This run uses the IHP SG13G2 PDK with a modified .lib file. The gates' delay, capacitance and power values were changed, so the results differ from those of the original IHP SG13G2. The other PDK files (.lef, .gds, wire RC) are unchanged.

[src/rtl/buffer_column_sequencer_pkg.sv]
// Shared encodings for the interpolation buffer controllers.
//   SEL_ZERO  : column code that presents an all-zero column
//   SEL_FIRST : code of the first real column
//   state_t   : controller FSM states
package buffer_column_sequencer_pkg;

  localparam int SEL_ZERO  = 0;
  localparam int SEL_FIRST = 1;

  typedef enum logic [1:0] {
    IDLE = 2'd0,
    AUTO = 2'd1,
    MAN  = 2'd2
  } state_t;

endpackage

[src/rtl/buffer_column_sequencer_if.sv]
// Valid/ready column stream from the sequencer to the vertical filter.
//   out_valid : data_out/col_idx/last are valid
//   out_ready : consumer can accept the beat
//   data_out  : one column of samples
//   col_idx   : code of the column presented (0 for a zero column)
//   last      : final beat of the current transfer
interface buffer_column_sequencer_if #(
  parameter int COL_W = 99,
  parameter int SEL_W = 3
);

  logic             out_valid;
  logic             out_ready;
  logic [COL_W-1:0] data_out;
  logic [SEL_W-1:0] col_idx;
  logic             last;

  modport master (
    output out_valid, data_out, col_idx, last,
    input  out_ready
  );

  modport slave (
    input  out_valid, data_out, col_idx, last,
    output out_ready
  );

endinterface

[src/rtl/buffer_column_sequencer_column_select_mux.sv]
// Combinational N_COLS-way column selector.
//   cols : flat column bus, code k (1-based) at bits [k*COL_W-1 -: COL_W]
//   sel  : column code; 0 or any code above N_COLS yields zeros
//   col  : selected column
module column_select_mux #(
  parameter int N_COLS = 4,
  parameter int COL_W  = 99,
  parameter int SEL_W  = 3
) (
  input  logic [N_COLS*COL_W-1:0] cols,
  input  logic [SEL_W-1:0]        sel,
  output logic [COL_W-1:0]        col
);

  // Codes are 1-based so that code 0 is naturally the zero column.
  always_comb begin
    col = '0;
    for (int k = 1; k <= N_COLS; k++) begin
      if (sel == SEL_W'(k)) begin
        col = cols[(k-1)*COL_W +: COL_W];
      end
    end
  end

endmodule

[src/rtl/buffer_column_sequencer.sv]
// Column sequencer between the transposed buffer and the vertical filter.
// Captures all columns in one load beat, then streams them out either as
// a forward/reverse scan or as a single manually selected column.
//   clk, rst_n : clock (rising edge), asynchronous active-low reset
//   load       : capture data_in (honoured only when idle and start low)
//   data_in    : flat column bus, column k at [k*COL_W-1 -: COL_W]
//   start      : begin a transfer; mode/reverse/select sampled here
//   mode       : 0 = auto scan, 1 = single manual column
//   reverse    : auto scan order, 0 = 1..N_COLS, 1 = N_COLS..1
//   select     : manual column code
//   busy       : controller is not idle
//   out_if     : valid/ready column stream (master side)
module buffer_column_sequencer
  import buffer_column_sequencer_pkg::*;
#(
  parameter  int SAMPLE_BITS = 9,
  parameter  int SAMPLES     = 11,
  parameter  int N_COLS      = 4,
  parameter  int SEL_W       = 3,
  localparam int COL_W       = SAMPLES * SAMPLE_BITS
) (
  input  logic                    clk,
  input  logic                    rst_n,
  input  logic                    load,
  input  logic [N_COLS*COL_W-1:0] data_in,
  input  logic                    start,
  input  logic                    mode,
  input  logic                    reverse,
  input  logic [SEL_W-1:0]        select,
  output logic                    busy,
  buffer_column_sequencer_if.master out_if
);

  localparam logic [SEL_W-1:0] CODE_ZERO  = SEL_W'(SEL_ZERO);
  localparam logic [SEL_W-1:0] CODE_FIRST = SEL_W'(SEL_FIRST);
  localparam logic [SEL_W-1:0] CODE_LAST  = SEL_W'(N_COLS);

  state_t                  state;
  logic [N_COLS*COL_W-1:0] store;
  logic                    loaded;
  logic                    rev_q;

  logic                    accept;
  logic                    man_valid;
  logic [SEL_W-1:0]        first_sel;
  logic [SEL_W-1:0]        next_sel;
  logic [SEL_W-1:0]        end_sel;
  logic [SEL_W-1:0]        mux_sel;
  logic [COL_W-1:0]        mux_col;

  assign accept    = out_if.out_valid & out_if.out_ready;
  assign man_valid = (select >= CODE_FIRST) && (select <= CODE_LAST);
  assign first_sel = reverse ? CODE_LAST : CODE_FIRST;
  assign next_sel  = rev_q ? (out_if.col_idx - CODE_FIRST) : (out_if.col_idx + CODE_FIRST);
  assign end_sel   = rev_q ? CODE_FIRST : CODE_LAST;

  // The mux always feeds the output register with whatever column the
  // FSM will present after the coming edge; zero when nothing new loads.
  always_comb begin
    mux_sel = CODE_ZERO;
    case (state)
      IDLE: if (start && loaded) mux_sel = mode ? select : first_sel;
      AUTO: if (accept && !out_if.last) mux_sel = next_sel;
      default: mux_sel = CODE_ZERO;
    endcase
  end

  column_select_mux #(
    .N_COLS (N_COLS),
    .COL_W  (COL_W),
    .SEL_W  (SEL_W)
  ) u_column_select_mux (
    .cols (store),
    .sel  (mux_sel),
    .col  (mux_col)
  );

  // Single FSM with registered outputs. The store is only writable in
  // IDLE, so a transfer always streams a coherent snapshot.
  always_ff @(posedge clk or negedge rst_n) begin
    if (!rst_n) begin
      state            <= IDLE;
      store            <= '0;
      loaded           <= 1'b0;
      rev_q            <= 1'b0;
      busy             <= 1'b0;
      out_if.out_valid <= 1'b0;
      out_if.data_out  <= '0;
      out_if.col_idx   <= CODE_ZERO;
      out_if.last      <= 1'b0;
    end else begin
      case (state)
        IDLE: begin
          if (start && loaded) begin
            busy             <= 1'b1;
            out_if.out_valid <= 1'b1;
            out_if.data_out  <= mux_col;
            if (!mode) begin
              state          <= AUTO;
              rev_q          <= reverse;
              out_if.col_idx <= first_sel;
              out_if.last    <= 1'b0;
            end else begin
              state          <= MAN;
              out_if.col_idx <= man_valid ? select : CODE_ZERO;
              out_if.last    <= 1'b1;
            end
          end else if (load && !start) begin
            store  <= data_in;
            loaded <= 1'b1;
          end
        end
        AUTO: begin
          if (accept) begin
            if (out_if.last) begin
              state            <= IDLE;
              busy             <= 1'b0;
              out_if.out_valid <= 1'b0;
              out_if.data_out  <= '0;
              out_if.col_idx   <= CODE_ZERO;
              out_if.last      <= 1'b0;
            end else begin
              out_if.col_idx  <= next_sel;
              out_if.data_out <= mux_col;
              out_if.last     <= (next_sel == end_sel);
            end
          end
        end
        MAN: begin
          if (accept) begin
            state            <= IDLE;
            busy             <= 1'b0;
            out_if.out_valid <= 1'b0;
            out_if.data_out  <= '0;
            out_if.col_idx   <= CODE_ZERO;
            out_if.last      <= 1'b0;
          end
        end
        default: begin
          state            <= IDLE;
          busy             <= 1'b0;
          out_if.out_valid <= 1'b0;
          out_if.last      <= 1'b0;
        end
      endcase
    end
  end

endmodule
[src/flat_wrapper.sv]
// flat-port wrapper written by rule: the top's interface ports become plain ports
module buffer_column_sequencer_flat import buffer_column_sequencer_pkg::*;
#(
  parameter  int SAMPLE_BITS = 9,
  parameter  int SAMPLES     = 11,
  parameter  int N_COLS      = 4,
  parameter  int SEL_W       = 3,
  localparam int COL_W       = SAMPLES * SAMPLE_BITS
)
  (clk, rst_n, load, data_in, start, mode, reverse, select, busy, out_if_out_valid, out_if_data_out, out_if_col_idx, out_if_last, out_if_out_ready);
  buffer_column_sequencer_if #(.SEL_W(SEL_W)) out_if_i ();
  input  logic clk;
  input  logic rst_n;
  input  logic load;
  input  logic [N_COLS*COL_W-1:0] data_in;
  input  logic start;
  input  logic mode;
  input  logic reverse;
  input  logic [SEL_W-1:0] select;
  output logic busy;
  output wire logic [$bits(out_if_i.out_valid)-1:0] out_if_out_valid;
  output wire logic [$bits(out_if_i.data_out)-1:0] out_if_data_out;
  output wire logic [$bits(out_if_i.col_idx)-1:0] out_if_col_idx;
  output wire logic [$bits(out_if_i.last)-1:0] out_if_last;
  input wire logic [$bits(out_if_i.out_ready)-1:0] out_if_out_ready;
  assign out_if_out_valid = out_if_i.out_valid;
  assign out_if_data_out = out_if_i.data_out;
  assign out_if_col_idx = out_if_i.col_idx;
  assign out_if_last = out_if_i.last;
  assign out_if_i.out_ready = out_if_out_ready;
  buffer_column_sequencer #(.SAMPLE_BITS(SAMPLE_BITS), .SAMPLES(SAMPLES), .N_COLS(N_COLS), .SEL_W(SEL_W)) u_core (.clk(clk), .rst_n(rst_n), .load(load), .data_in(data_in), .start(start), .mode(mode), .reverse(reverse), .select(select), .busy(busy), .out_if(out_if_i));
endmodule
[config.mk]
export PLATFORM = ihp-sg13g2
export DESIGN_NAME = buffer_column_sequencer_flat
export DESIGN_NICKNAME = d
export VERILOG_FILES = /design/src/rtl/buffer_column_sequencer_pkg.sv /design/src/rtl/buffer_column_sequencer_if.sv /design/src/rtl/buffer_column_sequencer_column_select_mux.sv /design/src/rtl/buffer_column_sequencer.sv /design/src/flat_wrapper.sv
export SDC_FILE = /design/constraint.sdc
export NUM_CORES = 1
export LEC_CHECK = 0
export BUFFER_PORTS_ARGS = -buffer_cell sg13g2_buf_2
export CAP_MARGIN = 20
export CORE_MARGIN = 20
export CORE_UTILIZATION = 60
export CTS_BUF_LIST = sg13g2_buf_8
export CTS_CLUSTER_SIZE = 7
export DETAILED_ROUTE_END_ITERATION = 8
export LIB_FILES = /design/modified/sg13g2_stdcell_typ_1p20V_25C.lib
export PLACE_DENSITY_LB_ADDON = 0.05
export SLEW_MARGIN = 0
export SYNTH_ARGS = -nofsm -noshare
export SYNTH_HDL_FRONTEND = slang
export SYNTH_SLANG_ARGS = --single-unit
[constraint.sdc]
create_clock -name clk -period 1.73 [get_ports clk]
set_input_delay 0 -clock clk [delete_from_list [all_inputs] [get_ports clk]]
set_output_delay 0 -clock clk [all_outputs]
set_load 0.01 [all_outputs]
[ihp-sg13g2_excerpts/config.mk]
# Some lines of ihp-sg13g2/config.mk
# The design's config.mk overrides what is set with ?=.
export DONT_USE_CELLS += \
sg13g2_lgcp_1 \
sg13g2_sighold \
sg13g2_slgcp_1 \
sg13g2_dfrbp_2
export IO_PLACER_V ?= Metal2
export IO_PLACER_H ?= Metal3
export MIN_ROUTING_LAYER    ?= Metal2
export MAX_ROUTING_LAYER    ?= Metal5
[ihp-sg13g2_excerpts/tech.lef]
# Some lines of ihp-sg13g2/lef/sg13g2_tech.lef
LAYER Metal1
  TYPE ROUTING ;
  DIRECTION HORIZONTAL ;
  PITCH 0.42 ;
  WIDTH 0.16 ;
END Metal1
LAYER Metal2
  TYPE ROUTING ;
  DIRECTION VERTICAL ;
  PITCH 0.48 ;
  WIDTH 0.20 ;
END Metal2
LAYER Metal3
  TYPE ROUTING ;
  DIRECTION HORIZONTAL ;
  PITCH 0.42 ;
  WIDTH 0.20 ;
END Metal3
LAYER Metal4
  TYPE ROUTING ;
  DIRECTION VERTICAL ;
  PITCH 0.48 ;
  WIDTH 0.20 ;
END Metal4
LAYER Metal5
  TYPE ROUTING ;
  DIRECTION HORIZONTAL ;
  PITCH 0.42 ;
  WIDTH 0.20 ;
END Metal5
# Some lines of ihp-sg13g2/lef/sg13g2_stdcell.lef
SITE CoreSite
  CLASS CORE ;
  SIZE 0.48 BY 3.78 ;
END CoreSite
[ihp-sg13g2_excerpts/setRC.tcl]
# Some lines of ihp-sg13g2/setRC.tcl
# kohm/um and pF/um, for estimates until the routed wires are extracted.
set_layer_rc -layer Metal2 -resistance 2.53519E-03 -capacitance 1.69121E-04
set_layer_rc -layer Metal3 -resistance 1.54329E-03 -capacitance 1.82832E-04
set_layer_rc -layer Metal4 -resistance 6.31424E-04 -capacitance 1.66454E-04
set_layer_rc -layer Metal5 -resistance 6.84051E-04 -capacitance 8.57431E-05
set_wire_rc -signal -resistance 2.07259E-03 -capacitance 1.73072E-04
set_wire_rc -clock -resistance 2.48603E-03 -capacitance 1.44812E-04
[ihp-sg13g2_excerpts/modified/cells.lib]
/* modified .lib: these are not the original PDK's values */
/* An excerpt, not the whole library; the values are the modified ones that the flow read. Cells:
   for some kinds of gate, the type with the most total area after synthesis (run 1). Some cells of
   the worst setup path after layout (run 1) are included. Delay tables are given for some arcs of
   that path, cut to the rows and columns near its slews and loads. Further tables are examples,
   with their first few index points only. Other cells, attributes and tables are omitted. */
/* /design/modified/sg13g2_stdcell_typ_1p20V_25C.lib (modified) */
library (sg13g2_stdcell_typ_1p20V_25C) {
  delay_model : table_lookup;
  capacitive_load_unit (1,pf);
  leakage_power_unit : "1pW";
  time_unit : "1ns";
  voltage_unit : "1V";
  input_threshold_pct_fall : 50;
  input_threshold_pct_rise : 50;
  nom_voltage : 1.2;
  output_threshold_pct_fall : 50;
  output_threshold_pct_rise : 50;
  slew_lower_threshold_pct_fall : 20;
  slew_lower_threshold_pct_rise : 20;
  slew_upper_threshold_pct_fall : 80;
  slew_upper_threshold_pct_rise : 80;
  power_lut_template (POWER_7x7ds1) {
    variable_1 : input_transition_time;
    variable_2 : total_output_net_capacitance;
  }
  lu_table_template (TIMING_DELAY_7x7ds1) {
    variable_1 : input_net_transition;
    variable_2 : total_output_net_capacitance;
  }
  power_lut_template (passive_POWER_7x1ds1) {
    variable_1 : input_transition_time;
  }
  cell (sg13g2_a21oi_1) {
    area : 9.072;
    pin (Y) {
      direction : "output";
      function : "!((A1*A2)+B1)";
      timing () {
        related_pin : "A1";
        timing_sense : negative_unate;
        timing_type : combinational;
        cell_fall (TIMING_DELAY_7x7ds1) {
          index_1 ("0.0966, 0.174, 0.3294, 0.6408");
          index_2 ("0.0234, 0.039");
          values ( \
            "0.0934321, 0.127672", \
            "0.113015, 0.14916", \
            "0.144029, 0.186129", \
            "0.190301, 0.243434" \
          );
        }
      }
    }
    pin (A1) {
      direction : "input";
      capacitance : 0.0030742;
    }
    pin (A2) {
      direction : "input";
      capacitance : 0.00311048;
    }
    pin (B1) {
      direction : "input";
      capacitance : 0.00293586;
    }
  }
  cell (sg13g2_a21oi_2) {
    area : 14.5152;
    cell_leakage_power : 538.023;
    pin (Y) {
      direction : "output";
      function : "!((A1*A2)+B1)";
      internal_power () {
        related_pin : "B1";
        rise_power (POWER_7x7ds1) {
          index_1 ("0.0186, 0.0966, 0.174");
          index_2 ("0.001, 0.0468");
          values ( \
            "0.00241643, 0.00297234", \
            "0.00240896, 0.00273189", \
            "0.00266407, 0.00259869" \
          );
        }
      }
    }
    pin (A1) {
      direction : "input";
      capacitance : 0.0059293;
    }
    pin (A2) {
      direction : "input";
      capacitance : 0.00620189;
    }
    pin (B1) {
      direction : "input";
      capacitance : 0.00575291;
    }
  }
  cell (sg13g2_and2_1) {
    area : 9.072;
    cell_leakage_power : 183.021;
    pin (X) {
      direction : "output";
      function : "(A*B)";
      timing () {
        related_pin : "A";
        timing_sense : positive_unate;
        timing_type : combinational;
        cell_rise (TIMING_DELAY_7x7ds1) {
          index_1 ("0.0186, 0.0966");
          index_2 ("0.001, 0.0234");
          values ( \
            "0.0556899, 0.113469", \
            "0.0827292, 0.141326" \
          );
        }
      }
    }
    pin (A) {
      direction : "input";
      capacitance : 0.00223745;
    }
    pin (B) {
      direction : "input";
      capacitance : 0.00223179;
    }
  }
  cell (sg13g2_buf_1) {
    area : 7.2576;
    cell_leakage_power : 243.801;
    pin (X) {
      direction : "output";
      function : "A";
      timing () {
        related_pin : "A";
        timing_sense : positive_unate;
        timing_type : combinational;
        cell_rise (TIMING_DELAY_7x7ds1) {
          index_1 ("0.0186, 0.0966, 0.174, 0.3294");
          index_2 ("0.001, 0.0234, 0.039, 0.0648, 0.108");
          values ( \
            "0.0258445, 0.0599638, 0.0826233, 0.120026, 0.182504", \
            "0.0431466, 0.0775986, 0.100295, 0.137639, 0.200212", \
            "0.0539698, 0.0888051, 0.111458, 0.148865, 0.211355", \
            "0.0691122, 0.105406, 0.128017, 0.165254, 0.227671" \
          );
        }
      }
    }
    pin (A) {
      direction : "input";
      capacitance : 0.00194652;
    }
  }
  cell (sg13g2_dfrbpq_1) {
    area : 48.9888;
    cell_leakage_power : 852.562;
    pin (Q) {
      direction : "output";
      function : "IQ";
      timing () {
        related_pin : "CLK";
        timing_sense : non_unate;
        timing_type : rising_edge;
        cell_rise (TIMING_DELAY_7x7ds1) {
          index_1 ("0.0186, 0.0966");
          index_2 ("0.001, 0.0234, 0.039, 0.0648");
          values ( \
            "0.128176, 0.181676, 0.217195, 0.276128", \
            "0.158984, 0.212956, 0.24857, 0.30721" \
          );
        }
      }
    }
    pin (CLK) {
      direction : "input";
      capacitance : 0.00282507;
      internal_power () {
        rise_power (passive_POWER_7x1ds1) {
          index_1 ("0.0186, 0.0966, 0.174");
          values ( \
            "0.00640714, 0.00618309, 0.0061984" \
          );
        }
      }
    }
    pin (D) {
      direction : "input";
      capacitance : 0.00144801;
    }
    pin (RESET_B) {
      direction : "input";
      capacitance : 0.00518839;
    }
    ff (IQ,IQN) {
      clear : "RESET_B'";
      clocked_on : "CLK";
      next_state : "D";
    }
  }
  cell (sg13g2_inv_1) {
    area : 5.4432;
    cell_leakage_power : 143.647;
    pin (Y) {
      direction : "output";
      function : "!(A)";
    }
    pin (A) {
      direction : "input";
      capacitance : 0.00237998;
    }
  }
  cell (sg13g2_inv_4) {
    area : 10.8864;
    pin (Y) {
      direction : "output";
      function : "!(A)";
      timing () {
        related_pin : "A";
        timing_sense : negative_unate;
        timing_type : combinational;
        cell_fall (TIMING_DELAY_7x7ds1) {
          index_1 ("0.0186, 0.0966, 0.174");
          index_2 ("0.001, 0.0936");
          values ( \
            "0.0104093, 0.0461532", \
            "0.0204674, 0.0753133", \
            "0.0255577, 0.0970413" \
          );
        }
      }
    }
    pin (A) {
      direction : "input";
      capacitance : 0.00931351;
    }
  }
  cell (sg13g2_mux2_1) {
    area : 18.144;
    cell_leakage_power : 307.924;
    pin (X) {
      direction : "output";
      function : "(!S*A0)+(S*A1)";
      timing () {
        related_pin : "A0";
        timing_sense : positive_unate;
        timing_type : combinational;
        cell_rise (TIMING_DELAY_7x7ds1) {
          index_1 ("0.0186, 0.0966");
          index_2 ("0.001, 0.0234");
          values ( \
            "0.0427694, 0.0810001", \
            "0.0619949, 0.100406" \
          );
        }
      }
      internal_power () {
        related_pin : "S";
        rise_power (POWER_7x7ds1) {
          index_1 ("0.0186, 0.0966, 0.174");
          index_2 ("0.001, 0.0234, 0.039");
          values ( \
            "0.00671681, 0.00699845, 0.0070188", \
            "0.00664922, 0.00691658, 0.0069598", \
            "0.00662613, 0.0068411, 0.00688668" \
          );
        }
      }
    }
    pin (A0) {
      direction : "input";
      capacitance : 0.00233566;
    }
    pin (A1) {
      direction : "input";
      capacitance : 0.00242307;
    }
    pin (S) {
      direction : "input";
      capacitance : 0.00424226;
    }
  }
  cell (sg13g2_nand2b_1) {
    area : 9.072;
    cell_leakage_power : 162.059;
    pin (Y) {
      direction : "output";
      function : "!(!A_N*B)";
      timing () {
        related_pin : "A_N";
        timing_sense : positive_unate;
        timing_type : combinational;
        cell_rise (TIMING_DELAY_7x7ds1) {
          index_1 ("0.0186, 0.0966");
          index_2 ("0.001, 0.0234");
          values ( \
            "0.0296912, 0.0670109", \
            "0.0487014, 0.0863464" \
          );
        }
      }
    }
    pin (A_N) {
      direction : "input";
      capacitance : 0.00172648;
    }
    pin (B) {
      direction : "input";
      capacitance : 0.00232953;
    }
  }
  cell (sg13g2_nor2_1) {
    area : 7.2576;
    cell_leakage_power : 89.5574;
    pin (Y) {
      direction : "output";
      function : "!(A+B)";
    }
    pin (A) {
      direction : "input";
      capacitance : 0.00234132;
    }
    pin (B) {
      direction : "input";
      capacitance : 0.00224768;
    }
  }
  cell (sg13g2_nor4_2) {
    area : 21.7728;
    pin (Y) {
      direction : "output";
      function : "!(A+B+C+D)";
      timing () {
        related_pin : "A";
        timing_sense : negative_unate;
        timing_type : combinational;
        cell_rise (TIMING_DELAY_7x7ds1) {
          index_1 ("0.0186, 0.0966");
          index_2 ("0.001, 0.0468, 0.078");
          values ( \
            "0.0945234, 0.328197, 0.48492", \
            "0.116161, 0.350302, 0.507588" \
          );
        }
      }
    }
    pin (A) {
      direction : "input";
      capacitance : 0.00443434;
    }
    pin (B) {
      direction : "input";
      capacitance : 0.00440221;
    }
    pin (C) {
      direction : "input";
      capacitance : 0.00436749;
    }
    pin (D) {
      direction : "input";
      capacitance : 0.00426116;
    }
  }
  cell (sg13g2_o21ai_1) {
    area : 9.072;
    cell_leakage_power : 170.964;
    pin (Y) {
      direction : "output";
      function : "!((A1+A2)*B1)";
      timing () {
        related_pin : "A2";
        timing_sense : negative_unate;
        timing_type : combinational;
        cell_rise (TIMING_DELAY_7x7ds1) {
          index_1 ("0.0186, 0.0966");
          index_2 ("0.001, 0.0234");
          values ( \
            "0.0520506, 0.192564", \
            "0.0782287, 0.224273" \
          );
        }
      }
    }
    pin (A1) {
      direction : "input";
      capacitance : 0.00300068;
    }
    pin (A2) {
      direction : "input";
      capacitance : 0.00297313;
    }
    pin (B1) {
      direction : "input";
      capacitance : 0.00285657;
    }
  }
  cell (sg13g2_or2_1) {
    area : 9.072;
    cell_leakage_power : 153.959;
    pin (X) {
      direction : "output";
      function : "(A+B)";
      timing () {
        related_pin : "A";
        timing_sense : positive_unate;
        timing_type : combinational;
        cell_rise (TIMING_DELAY_7x7ds1) {
          index_1 ("0.0186, 0.0966, 0.174");
          index_2 ("0.001, 0.0234");
          values ( \
            "0.0394567, 0.0856387", \
            "0.0654713, 0.11202", \
            "0.0822479, 0.129405" \
          );
        }
      }
    }
    pin (A) {
      direction : "input";
      capacitance : 0.00254281;
    }
    pin (B) {
      direction : "input";
      capacitance : 0.00236603;
    }
  }
  cell (sg13g2_xnor2_1) {
    area : 14.5152;
    cell_leakage_power : 438.226;
    pin (Y) {
      direction : "output";
      function : "!(A^B)";
      timing () {
        related_pin : "A";
        timing_sense : non_unate;
        timing_type : combinational;
        cell_rise (TIMING_DELAY_7x7ds1) {
          index_1 ("0.0186, 0.0966");
          index_2 ("0.001, 0.0234, 0.039");
          values ( \
            "0.0369893, 0.126762, 0.187916", \
            "0.0557177, 0.148636, 0.210038" \
          );
        }
      }
    }
    pin (A) {
      direction : "input";
      capacitance : 0.00567801;
    }
    pin (B) {
      direction : "input";
      capacitance : 0.00513919;
    }
  }
}
The following results are with the modified .lib, not the original.
# Word level (Yosys, flattened, before mapping)
# Cells that the tools add are included.
[word_totals]
word_cells = 78
latch_bits = 0
mem_bits_rw = 0
ff_bits = 504
inputBits = 406
n_memories = 0
mem_bits_ro = 0
[classes]
div_mod_pow = 0
add_sub_neg = 2
bitwise = 3
n_mux = 39
mul = 0
reduce_logical = 13
eq_ne = 11
n_shift = 0
magnitude_cmp = 2
[op_table]
columns = ["op", "count"]
rows = [
  ["2-to-1 mux 99 bit", 8],
  ["case mux 99 bit (3 select lines)", 1],
  ["2-to-1 mux 3 bit", 12],
  ["2-to-1 mux 2 bit", 5],
  ["case mux 3 bit (3 select lines)", 1],
  ["AND reduction 3 bit", 3],
  ["2-to-1 mux 1 bit", 8],
  ["!= test 2 x 1 -> 1 bit (second input constant)", 4],
  ["AND reduction 4 bit", 2],
  ["equality test 3 x 2 -> 1 bit (second input constant)", 2],
  ["case mux 1 bit (3 select lines)", 2],
  ["case mux 2 bit (3 select lines)", 1],
  ["case mux 3 bit (2 select lines)", 1],
  ["logical AND 1 bit", 4],
  ["adder 3 x 1 -> 3 bit (second input constant)", 1],
  ["equality test 3 x 1 -> 1 bit (second input constant)", 1],
  ["equality test 3 bit", 1],
  ["equality test 3 bit (second input constant)", 1],
  [">= comparator 3 x 1 -> 1 bit (second input constant)", 1],
  ["less-or-equal comparator 3 bit (second input constant)", 1],
  ["nonzero test 3 bit", 1],
  ["subtractor 3 x 1 -> 3 bit (second input constant)", 1],
  ["equality test 2 x 1 -> 1 bit (second input constant)", 1],
  ["equality test 2 bit (second input constant)", 1],
  ["4 further kinds", 6],
]

# Logic depth before layout (Yosys ltp)
# Gate-level depths: netlist (run 1).
[depth]
word_depth = 12
depth_mapped = 11
depth_no_buf = 6

# By module
# A second synthesis (run 1) with hierarchy kept.
[unflattened]
cells_unflattened = 1907
area_unflattened_um2 = 42376.4
[modules_own_cells]
columns = ["mod", "seq_area_each_um2", "n_inst", "cells_each", "area_per_inst_um2"]
rows = [
  ["buffer_column_sequencer", 24690.4, 1, 1358, 36062.9],
  ["column_select_mux", 0.0, 1, 549, 6313.5],
]

# Least setup slack after synthesis (run 1)
# No wires, ideal clock.
[synth_path]
path_kind = "register to register"
startpoint = "register u_core.out_if.col_idx[0] (netlist name)"
endpoint = "register u_core.out_if.data_out[23] (netlist name)"
slack_ns = 0.926
arrival_time_ns = 0.702
n_path_buf = 5
required_ns = 1.628
path_stages_with_launch = 12
cell_sequence = "dfrbpq_1 > buf_8 > xor2_1 > xor2_1 > a21oi_1 > buf_4 > a221oi_1 > buf_4 > buf_16 > buf_16 > a21oi_2 > o21ai_1"
[synth_via]
elab_chain_cells = 12
elab_cells_between_ends = 17
classes_between = "add/sub: 2; eq/ne: 4; mux: 11"
[synth_rtl]
columns = ["element", "line_no", "source"]
rows = [
  ["adder 3 x 1 -> 3 bit or subtractor 3 x 1 -> 3 bit (tied branches)", "buffer_column_sequencer.sv:54", "assign next_sel = rev_q ? (out_if.col_idx - CODE_FIRST) : (out_if.col_idx + CODE_FIRST);"],
  ["2-to-1 mux 3 bit (*)", "buffer_column_sequencer.sv:54", ""],
  ["2-to-1 mux 3 bit (*)", "buffer_column_sequencer.sv:63", "AUTO: if (accept && !out_if.last) mux_sel = next_sel;"],
  ["case mux 3 bit (2 select lines) (*)", "buffer_column_sequencer.sv:61", "case (state)"],
  ["equality test 3 x 1 -> 1 bit", "buffer_column_sequencer_column_select_mux.sv:19", "if (sel == SEL_W'(k)) begin"],
  ["2-to-1 mux 99 bit (3 in a row)", "buffer_column_sequencer_column_select_mux.sv:19", ""],
  ["2-to-1 mux 99 bit (*)", "buffer_column_sequencer_column_select_mux.sv:19", ""],
  ["2-to-1 mux 99 bit", "buffer_column_sequencer.sv:115", "if (out_if.last) begin"],
  ["2-to-1 mux 99 bit", "buffer_column_sequencer.sv:114", "if (accept) begin"],
  ["case mux 99 bit (3 select lines) (*)", "buffer_column_sequencer.sv:92", "case (state)"],
]
# Every way passes the cells marked *; elsewhere a longest branch is shown, timed or not. The select of a mux whose other input is x is not followed.
# A chain may end at the register's enable or synchronous reset.

# Worst setup path after layout (run 1)
[layout_path]
startpoint = "register u_core.state[0]"
endpoint = "register u_core.out_if.data_out[65] (netlist name)"
[layout_via]
elab_chain_cells = 10
elab_cells_between_ends = 21
classes_between = "eq/ne: 9; mux: 9; reduce/logical: 3"
[layout_rtl]
columns = ["element", "line_no", "source"]
rows = [
  ["from (decl)", "buffer_column_sequencer.sv:38", "state_t state;"],
  ["from (signal assigned)", "buffer_column_sequencer.sv:82", "state <= IDLE;"],
  ["from (signal assigned)", "buffer_column_sequencer.sv:99", "state <= AUTO;"],
  ["from (signal assigned)", "buffer_column_sequencer.sv:104", "state <= MAN;"],
  ["equality test 2 x 1 -> 1 bit or zero test 2 bit (tied branches)", "buffer_column_sequencer.sv:61, buffer_column_sequencer.sv:92", ""],
  ["case mux 3 bit (2 select lines)", "buffer_column_sequencer.sv:61", ""],
  ["equality test 3 x 1 -> 1 bit", "buffer_column_sequencer_column_select_mux.sv:19", ""],
  ["2-to-1 mux 99 bit (4 in a row)", "buffer_column_sequencer_column_select_mux.sv:19", ""],
  ["2-to-1 mux 99 bit", "buffer_column_sequencer.sv:115", ""],
  ["2-to-1 mux 99 bit", "buffer_column_sequencer.sv:114", ""],
  ["case mux 99 bit (3 select lines)", "buffer_column_sequencer.sv:92", ""],
]
# Parallel ways exist; a longest one is shown, timed or not. The select of a mux whose other input is x is not followed.

# Cells and area after synthesis (run 1), for the excerpt's cell types
[synth_cell_usage]
columns = ["cell_type", "count", "area_um2"]
rows = [
  ["dfrbpq_1", 504, 24690.4],
  ["mux2_1", 500, 9072.0],
  ["a21oi_2", 78, 1132.2],
  ["o21ai_1", 106, 961.6],
  ["nor2_1", 104, 754.8],
  ["buf_1", 69, 500.8],
  ["a21oi_1", 23, 208.7],
  ["nand2b_1", 7, 63.5],
  ["nor4_2", 2, 43.5],
  ["inv_1", 6, 32.7],
  ["xnor2_1", 2, 29.0],
  ["and2_1", 3, 27.2],
  ["or2_1", 2, 18.1],
  ["inv_4", 1, 10.9],
  ["other types (17)", 198, 2619.8],
  ["total", 1605, 40165.2],
]

# Slew, load and delay along the final worst setup path (run 1)
# Loads are pin plus wire capacitance. Wire resistance can move a delay away from a plain table lookup.
[layout_launch]
path_kind = "register to register"
launch_clock_arrival_ns = 0.1558
[layout_path_arcs]
columns = ["cell_type", "arc", "edges", "input_wire_delay_ns", "input_transition_ns", "fanout", "load_pF", "cell_delay_ns", "t_out_ns"]
rows = [
  ["dfrbpq_1", "CLK->Q", "rise->rise", 0.0000, 0.0174, 7, 0.0386, 0.2157, 0.3716],
  ["inv_4", "A->Y", "rise->fall", 0.0003, 0.1326, 1, 0.0050, 0.0255, 0.3974],
  ["nor4_2", "A->Y", "fall->rise", 0.0000, 0.0177, 4, 0.0211, 0.1965, 0.5939],
  ["a21oi_1", "A1->Y", "rise->fall", 0.0002, 0.1944, 6, 0.0322, 0.1375, 0.7316],
  ["a221oi_1", "C1->Y", "fall->rise", 0.0006, 0.1146, 5, 0.0394, 0.2033, 0.9354],
  ["buf_1", "A->X", "rise->rise", 0.0009, 0.2852, 5, 0.0305, 0.1109, 1.0472],
  ["buf_1", "A->X", "rise->rise", 0.0004, 0.0684, 8, 0.0768, 0.1471, 1.1946],
  ["a21oi_2", "A2->Y", "rise->fall", 0.0030, 0.1646, 1, 0.0127, 0.0609, 1.2585],
  ["o21ai_1", "A2->Y", "fall->rise", 0.0002, 0.0368, 1, 0.0075, 0.0993, 1.3581],
]
[layout_path_end]
arrival_time_ns = 1.3582
required_ns = 1.7716
slack_ns = 0.4134

The following results are with the modified .lib, not the original.
==> flow_summary.toml, run 1 <==
[sta]
rsz0062_at_grt = "no"
fmax_ghz = 0.760
tightestPinTransition_ps = 368
tns_ps = 0
finalSetupViolCount = 0
slew-limit-headroom_pct = 85.3
finalMaxSlewViolations = 0
finClkSkew_ps = 7.87
post-route-period-util_pct = 76.1
hold_violations = 0
drv_fanout = 1
fin_crit_ps = 1320

[power_and_ir_drop]
powerDensity_mw_per_mm2 = 589
vdd_ir_drop_max_mv = 7.03
p_leak_nw = 2070

[yosys]
postSynthAreaPerCell_um2 = 25.0
ys_ff_latch = 504
yosysTopAreaCell = "dfrbpq_1"
syn_inst = 1605
synth_area_mm2 = 0.0402
yosysTopAreaCellShare_pct = 61.5
synth.most_common_cell = "dfrbpq_1"
yosysSeqAreaShare_pct = 61.5
synthTopCellsByArea = "dfrbpq_1, mux2_1, a21oi_2, a22oi_1, o21ai_1"
ys_warn_count = 1
syn_nets = 2011
yosysUniqueCellTypes = 31
yosys-top-cells-count = "dfrbpq_1, mux2_1, o21ai_1"
synth_ff_type = "dfrbpq_1"

[place]
portBuffers = 510
gp_congestion = 0.622
hpwlAfterDp_mm = 72.9

[final_layout]
fin_util_pct = 82.3
nets = 3140
area_growth_pct = 34.0
layout-drive-gt1-share_pct = 25.4
fillers = 2013
antenna_cells = 0

[global_route]
grt_max_degree = 17
grtUsageTotal_pct = 15.5
grt_pass1_vias = 18900
antenna_found_initial = 0
grt_pass1_wl_mm = 157
gr-total-overflow = 0

[worst_setup_path]
worstPathRequired_ps = 1770
crit_type = "reg2reg"
r2r_start = "u_core.state[0]"
r2r-end = "u_core.out_if.data_out[65]"
crit_path_end_kind = "register"
startpoint = "u_core.state[0]"
crit_arrival_ps = 1360
reg2regPathDepth = 8
rrSetupSlack_ps = 410
worstSetupStartpointType = "register"
crit_end = "u_core.out_if.data_out[65]"
path_max_fanout = 8

[clock_network]
cts_buffers = 89
cts_htree_levels = 4
cts_setup_buffers = 0
clock_path_buffers = 3
cts_sinks = 504
clk_latency_ps = 160
cts_tree = "built"
clkSlewWorstSetupHoldPaths_ps = 20
cts_root_buffer = "buf_8"

[status]
run_status = "complete, but fails checks"
violations = "fanout limit"

[routing]
wl_metal4_mm = 6.59
wl_metal2_mm = 57.6
wl_mm = 109
route.metal3.wl_mm = 44.8
drc = 0
drt_first_iter_violations = 1353
ant_nets = 0
dr.pass1.iters = 4
drt-wirelength-per-cell_um = 39.8
vias_per_cell = 6.59
vias = 18100

[run]
maxCapViolCount = 0

[floorplanning]
core_mm2 = 0.0654
ios = 511
dieArea_mm2 = 0.0892
taps = 0
die_w_um = 299
placementRows = 67
die_h_um = 299
initial_core_util_pct = 61.4

[hold_path]
hold_path.class = "in2reg"
-- sequential cells by signal (all words and copies together) (netlist names) --
name,count
u_core.busy,1
u_core.loaded,1
u_core.out_if.col_idx,3
u_core.out_if.data_out,99
u_core.out_if.last,1
u_core.rev_q,1
u_core.state,2
u_core.store,396
-- power by group --
group | switching [W] | internal (W)
clock network | 0.00303 | 0.00323
registers | 0.00238 | 0.0139
logic | 0.00473 | 0.00448
total | 0.0101 | 0.0216
-- stage by stage --
| step | power [W] | std cells | hold WS [ps] | cell area [um^2] | worst slack, ps |
|---|---|---|---|---|---|
| after floorplan | 0.0209 | 1605 | 79.5 | 40200 | 926 |
| after global placement | 0.0240 | 2245 | 111 | 45000 | 529 |
| after detailed placement | 0.0244 | 2245 | 111 | 45000 | 444 |
| after CTS | 0.0310 | 2740 | 17.4 | 53800 | 441 |
| after global routing | 0.0333 | 2740 | 23.4 | 53800 | 347 |
| final | 0.0317 | 2740 | 38.7 | 53800 | 413 |
-- placed cells by master, fill, tap and decap left out, drive strengths merged --
| cell type | instances |
|---|---|
| buf | 867 |
| dfrbpq | 504 |
| mux2 | 500 |
| dlygate4sd3 | 398 |
| o21ai | 106 |
| nor2 | 106 |
| a22oi | 101 |
| a21oi | 101 |
| nand2 | 9 |
| nor2b | 8 |
| nand2b | 7 |
| inv | 7 |
| a21o | 6 |
| a221oi | 4 |
| and2 | 3 |
| nor4 | 3 |
| nand3 | 2 |
| xnor2 | 2 |
| or2 | 2 |
| xor2 | 2 |
| and4 | 1 |
| nand4 | 1 |
-- logic make-up (layout without fill, tap and decap cells) --
logic type | after synthesis | count (layout) | synth area share, %
DFF | 504 | 504 | 61.5
muxes | 500 | 500 | 22.6
AOI/OAI and AO/OA | 318 | 318 | 8.79
and+or+nand+nor | 142 | 142 | 2.82
buffers and inverters | 137 | 1272 | 4.18
xor gates and xnor gates | 4 | 4 | 0.145
-- cell type report --
cell class	count	area, um^2	area share, %
flip-flops and latches	504	24700	45.9
multi-input cells	964	13800	25.6
clock buffers	97	2290	4.25
inverters	7	43.5	0.0809
repair buffers	1168	13000	24.2
-- timing repair --
item,CTS,global route
endpoints found under the hold margin,400,0
setup endpoints to repair,0,0
hold buffers,398,0
resized for setup,0,0
-- metal layers --
metal | vias to the layer above | GRT usage, % | part of all wire (%)
Metal1 | 8481 | - | -
Metal2 | 8918 | 39.7 | 53
Metal3 | 652 | 22.4 | 41
Metal4 | 4 | 1.82 | 6.0
Metal5 | - | 0 | 0.0064
-- critical path, stage by stage (launching register included) --
cell and delay (ps):
dfrbpq_1 220, inv_4 30, nor4_2 200, a21oi_1 140, a221oi_1 200, buf_1 110
buf_1 150, a21oi_2 60, o21ai_1 100
-- worst min path at each step --
| stage | start | endpoint | cells after the start |
|---|---|---|---|
| 2_1_floorplan | rst_n | u_core.busy | 0 |
| 3_3_place_gp | data_in[40] | u_core.store[40] | 2 |
| 3_5_place_dp | data_in[238] | u_core.store[238] | 2 |
| 4_1_cts | select[1] | u_core.out_if.col_idx[1] | 5 |
| 5_1_grt | select[1] | u_core.out_if.col_idx[1] | 5 |
| 6_report | select[1] | u_core.out_if.col_idx[1] | 5 |
Note: power is estimated with default switching activity, not from simulation.
==> run 2: changes to the inputs <==
--- a/config.mk
+++ b/config.mk
@@ -5,10 +5,11 @@
 export SDC_FILE = /design/constraint.sdc
 export NUM_CORES = 1
 export LEC_CHECK = 0
+export ABC_AREA = 1
 export BUFFER_PORTS_ARGS = -buffer_cell sg13g2_buf_2
 export CAP_MARGIN = 20
 export CORE_MARGIN = 20
-export CORE_UTILIZATION = 60
+export CORE_UTILIZATION = 56
 export CTS_BUF_LIST = sg13g2_buf_8
 export CTS_CLUSTER_SIZE = 7
 export DETAILED_ROUTE_END_ITERATION = 8
==> constraint.sdc (replaced) <==
create_clock -name clk -period 1.4 [get_ports clk]
set_input_delay 0 -clock clk [delete_from_list [all_inputs] [get_ports clk]]
set_output_delay 0 -clock clk [all_outputs]
set_load 0.01 [all_outputs]
The following results are with the modified .lib, not the original.
==> run 2 against run 1 <==
The flow still finishes with violations (fanout limit). Sequential cell count unchanged. Routed wire length grew 4.3%. Design area increased by 3.3%. Critical endpoint is now u_core.store[304]. Register-to-register slack worse by 60 ps. Non-clock buffer count is 86 higher. Highest routed layer unchanged. Global-route usage decreased by 0.87 points. Hold slack worse by 7.1 ps.
==> flow_summary.toml, run 2 <==
[hold_path]
hold_path.class = "in2reg"
holdPathStages = 5
min-delay-start = "select[2]"
holdPathEnd = "u_core.out_if.col_idx[1]"

[worst_setup_path]
rrSetupSlack_ps = 350
reg2regPathDepth = 9
path_max_fanout = 8
crit_type = "reg2reg"
crit_path_end_kind = "register"
worstPathRequired_ps = 1460
worstSetupStartpointType = "register"
r2r_start = "u_core.state[0]"
crit_arrival_ps = 1110
r2r-end = "u_core.store[304]"

[sta]
fin_crit_ps = 1050
rsz0062_at_grt = "no"
hold_violations = 0
fmax_ghz = 0.954
finClkSkew_ps = 4.60
finalMaxSlewViolations = 0
tightestPinTransition_ps = 280
drv_fanout = 1
slew-limit-headroom_pct = 88.8
finalSetupViolCount = 0
tns_ps = 0
post-route-period-util_pct = 74.9

[status]
violations = "fanout limit"
run_status = "complete, but fails checks"

[floorplanning]
initial_core_util_pct = 57.4
taps = 0
core_mm2 = 0.0736
die_w_um = 315
ios = 511
dieArea_mm2 = 0.0990
die_h_um = 315
placementRows = 71

[clock_network]
clock_path_buffers = 3
cts_htree_levels = 4
cts_buffers = 89
cts_tree = "built"
clk_latency_ps = 160
cts_root_buffer = "buf_8"
cts_sinks = 504
cts_setup_buffers = 0
clkSlewWorstSetupHoldPaths_ps = 20

[global_route]
grt_max_degree = 17
grtUsageTotal_pct = 14.6
antenna_found_initial = 0
grt_pass1_wl_mm = 165
grt_pass1_vias = 21000
gr-total-overflow = 0

[power_and_ir_drop]
power.total_w = 0.0375
p_leak_nw = 2470
vdd_ir_drop_max_mv = 12.8
powerDensity_mw_per_mm2 = 674

[final_layout]
nets = 3528
fillers = 2810
seq_area_mm2 = 0.0247
largest_registers = "u_core.store: 396 flops, u_core.out_if.data_out: 99 flops, u_core.out_if.col_idx: 3 flops"
final_cell_mix = "buf_2, dfrbpq_1, dlygate4sd3_1, mux2_1, buf_1"
final_common_cell = "buf_2"
largest_reg_flops = 396
layout-drive-gt1-share_pct = 20.4
antenna_cells = 0
multi_input_area_mm2 = 0.0142
final_cell_count_no_fill = 3128
area_growth_pct = 31.6
regMostFlops = "u_core.store"

[routing]
ant_nets = 0
wl_mm = 114
vias_per_cell = 6.48
drt_first_iter_violations = 1535
drc = 0
dr.pass1.iters = 5
vias = 20300
drt-wirelength-per-cell_um = 36.4

[yosys]
ys_warn_count = 1
synth.most_common_cell = "dfrbpq_1"
yosysTopAreaCell = "dfrbpq_1"
yosysTopAreaCellShare_pct = 58.5
postSynthAreaPerCell_um2 = 21.6
syn_inst = 1957
yosys-top-cells-count = "dfrbpq_1, mux2_1, nand4_1"
yosysUniqueCellTypes = 24
ys_ff_latch = 504
synth_area_mm2 = 0.0422
synth_ff_type = "dfrbpq_1"
syn_nets = 2363
synthTopCellsByArea = "dfrbpq_1, mux2_1, nand4_1, nand3_1, nand2_1"
yosysSeqAreaShare_pct = 58.5

[run]
maxCapViolCount = 0

[place]
hpwlAfterDp_mm = 82.2
dpl.cell_count = 2631
portBuffers = 510
gp_congestion = 0.594
## run 2: cell types whose count changed after synthesis, sizes merged, moves of 8 or more
| cell | before | now |
|---|---|---|
| nand3 | 2 | 209 |
| a22oi | 101 | 4 |
| a21oi | 101 | 5 |
| inv | 7 | 119 |
| nand2 | 9 | 227 |
| o21ai | 106 | 5 |
| buf | 130 | 180 |
| nor2b | 8 | 0 |
| nor2 | 106 | 2 |
| nand4 | 1 | 298 |
| mux2 | 500 | 397 |
## run 2: worst max-delay path by stage
stage	cells after the start	to	from
6_report	9	u_core.store[304]	u_core.state[0]
5_1_grt	9	u_core.store[166]	u_core.state[0]
4_1_cts	9	u_core.store[162]	u_core.state[0]
3_5_place_dp	9	u_core.store[261]	u_core.state[0]
3_3_place_gp	9	u_core.store[66]	u_core.state[0]
2_1_floorplan	16	u_core.out_if.data_out[37]	u_core.out_if.col_idx[0]
## run 2: stage by stage
step	hold WS, ps	utilization (%)	area (um^2)	worst slack, ps
3_5_place_dp	112	63.6	46800	368
2_1_floorplan	79.5	-	42200	690
3_3_place_gp	111	63.6	46800	365
5_1_grt	15.0	75.6	55600	259
4_1_cts	9.07	75.6	55600	358
6_report	31.6	75.6	55600	352
## run 2: timing repair
| item | CTS | global route |
|---|---|---|
| resized for setup | 0 | 0 |
| hold buffers | 400 | 0 |
| hold endpoints to repair | 401 | 0 |
## run 2: kinds of logic after synthesis
kind of cell    Yosys count  synth area share (%)
compound gates           14                 0.318
buf+inv                 299                  7.81
flops                   504                  58.5
mux                     397                  17.1
simple gates            743                  16.4
## run 2: area by class of cell
type | instances | share of cell area (%)
Clock buffer | 97 | 4.12
Inverter | 119 | 1.26
Multi-Input combinational cell | 1154 | 25.6
Sequential cell | 504 | 44.4
Timing Repair Buffer | 1254 | 24.6
## run 2: power by group
group | internal, W | switching [W] | total, W
combinational | 0.00494 | 0.00514 | 0.0101
sequential | 0.0170 | 0.00274 | 0.0197
clock | 0.00399 | 0.00368 | 0.00767
## run 2: per-layer routing
| layer | wire, um | vias up | global-route usage, % |
|---|---|---|---|
| Metal2 | 58600 | 9784 | 36.7 |
| Metal1 | - | 9742 | - |
| Metal4 | 6340 | 10 | 1.10 |
| Metal3 | 48800 | 727 | 22.2 |
| Metal5 | 53 | - | 0 |
## run 2: worst max-delay path: stages (launching register included)
cell,delay [ps]
dfrbpq_1,160
inv_4,20
nand2_2,30
inv_1,50
nand3b_1,230
buf_2,110
buf_2,70
buf_1,90
buf_1,90
mux2_1,90
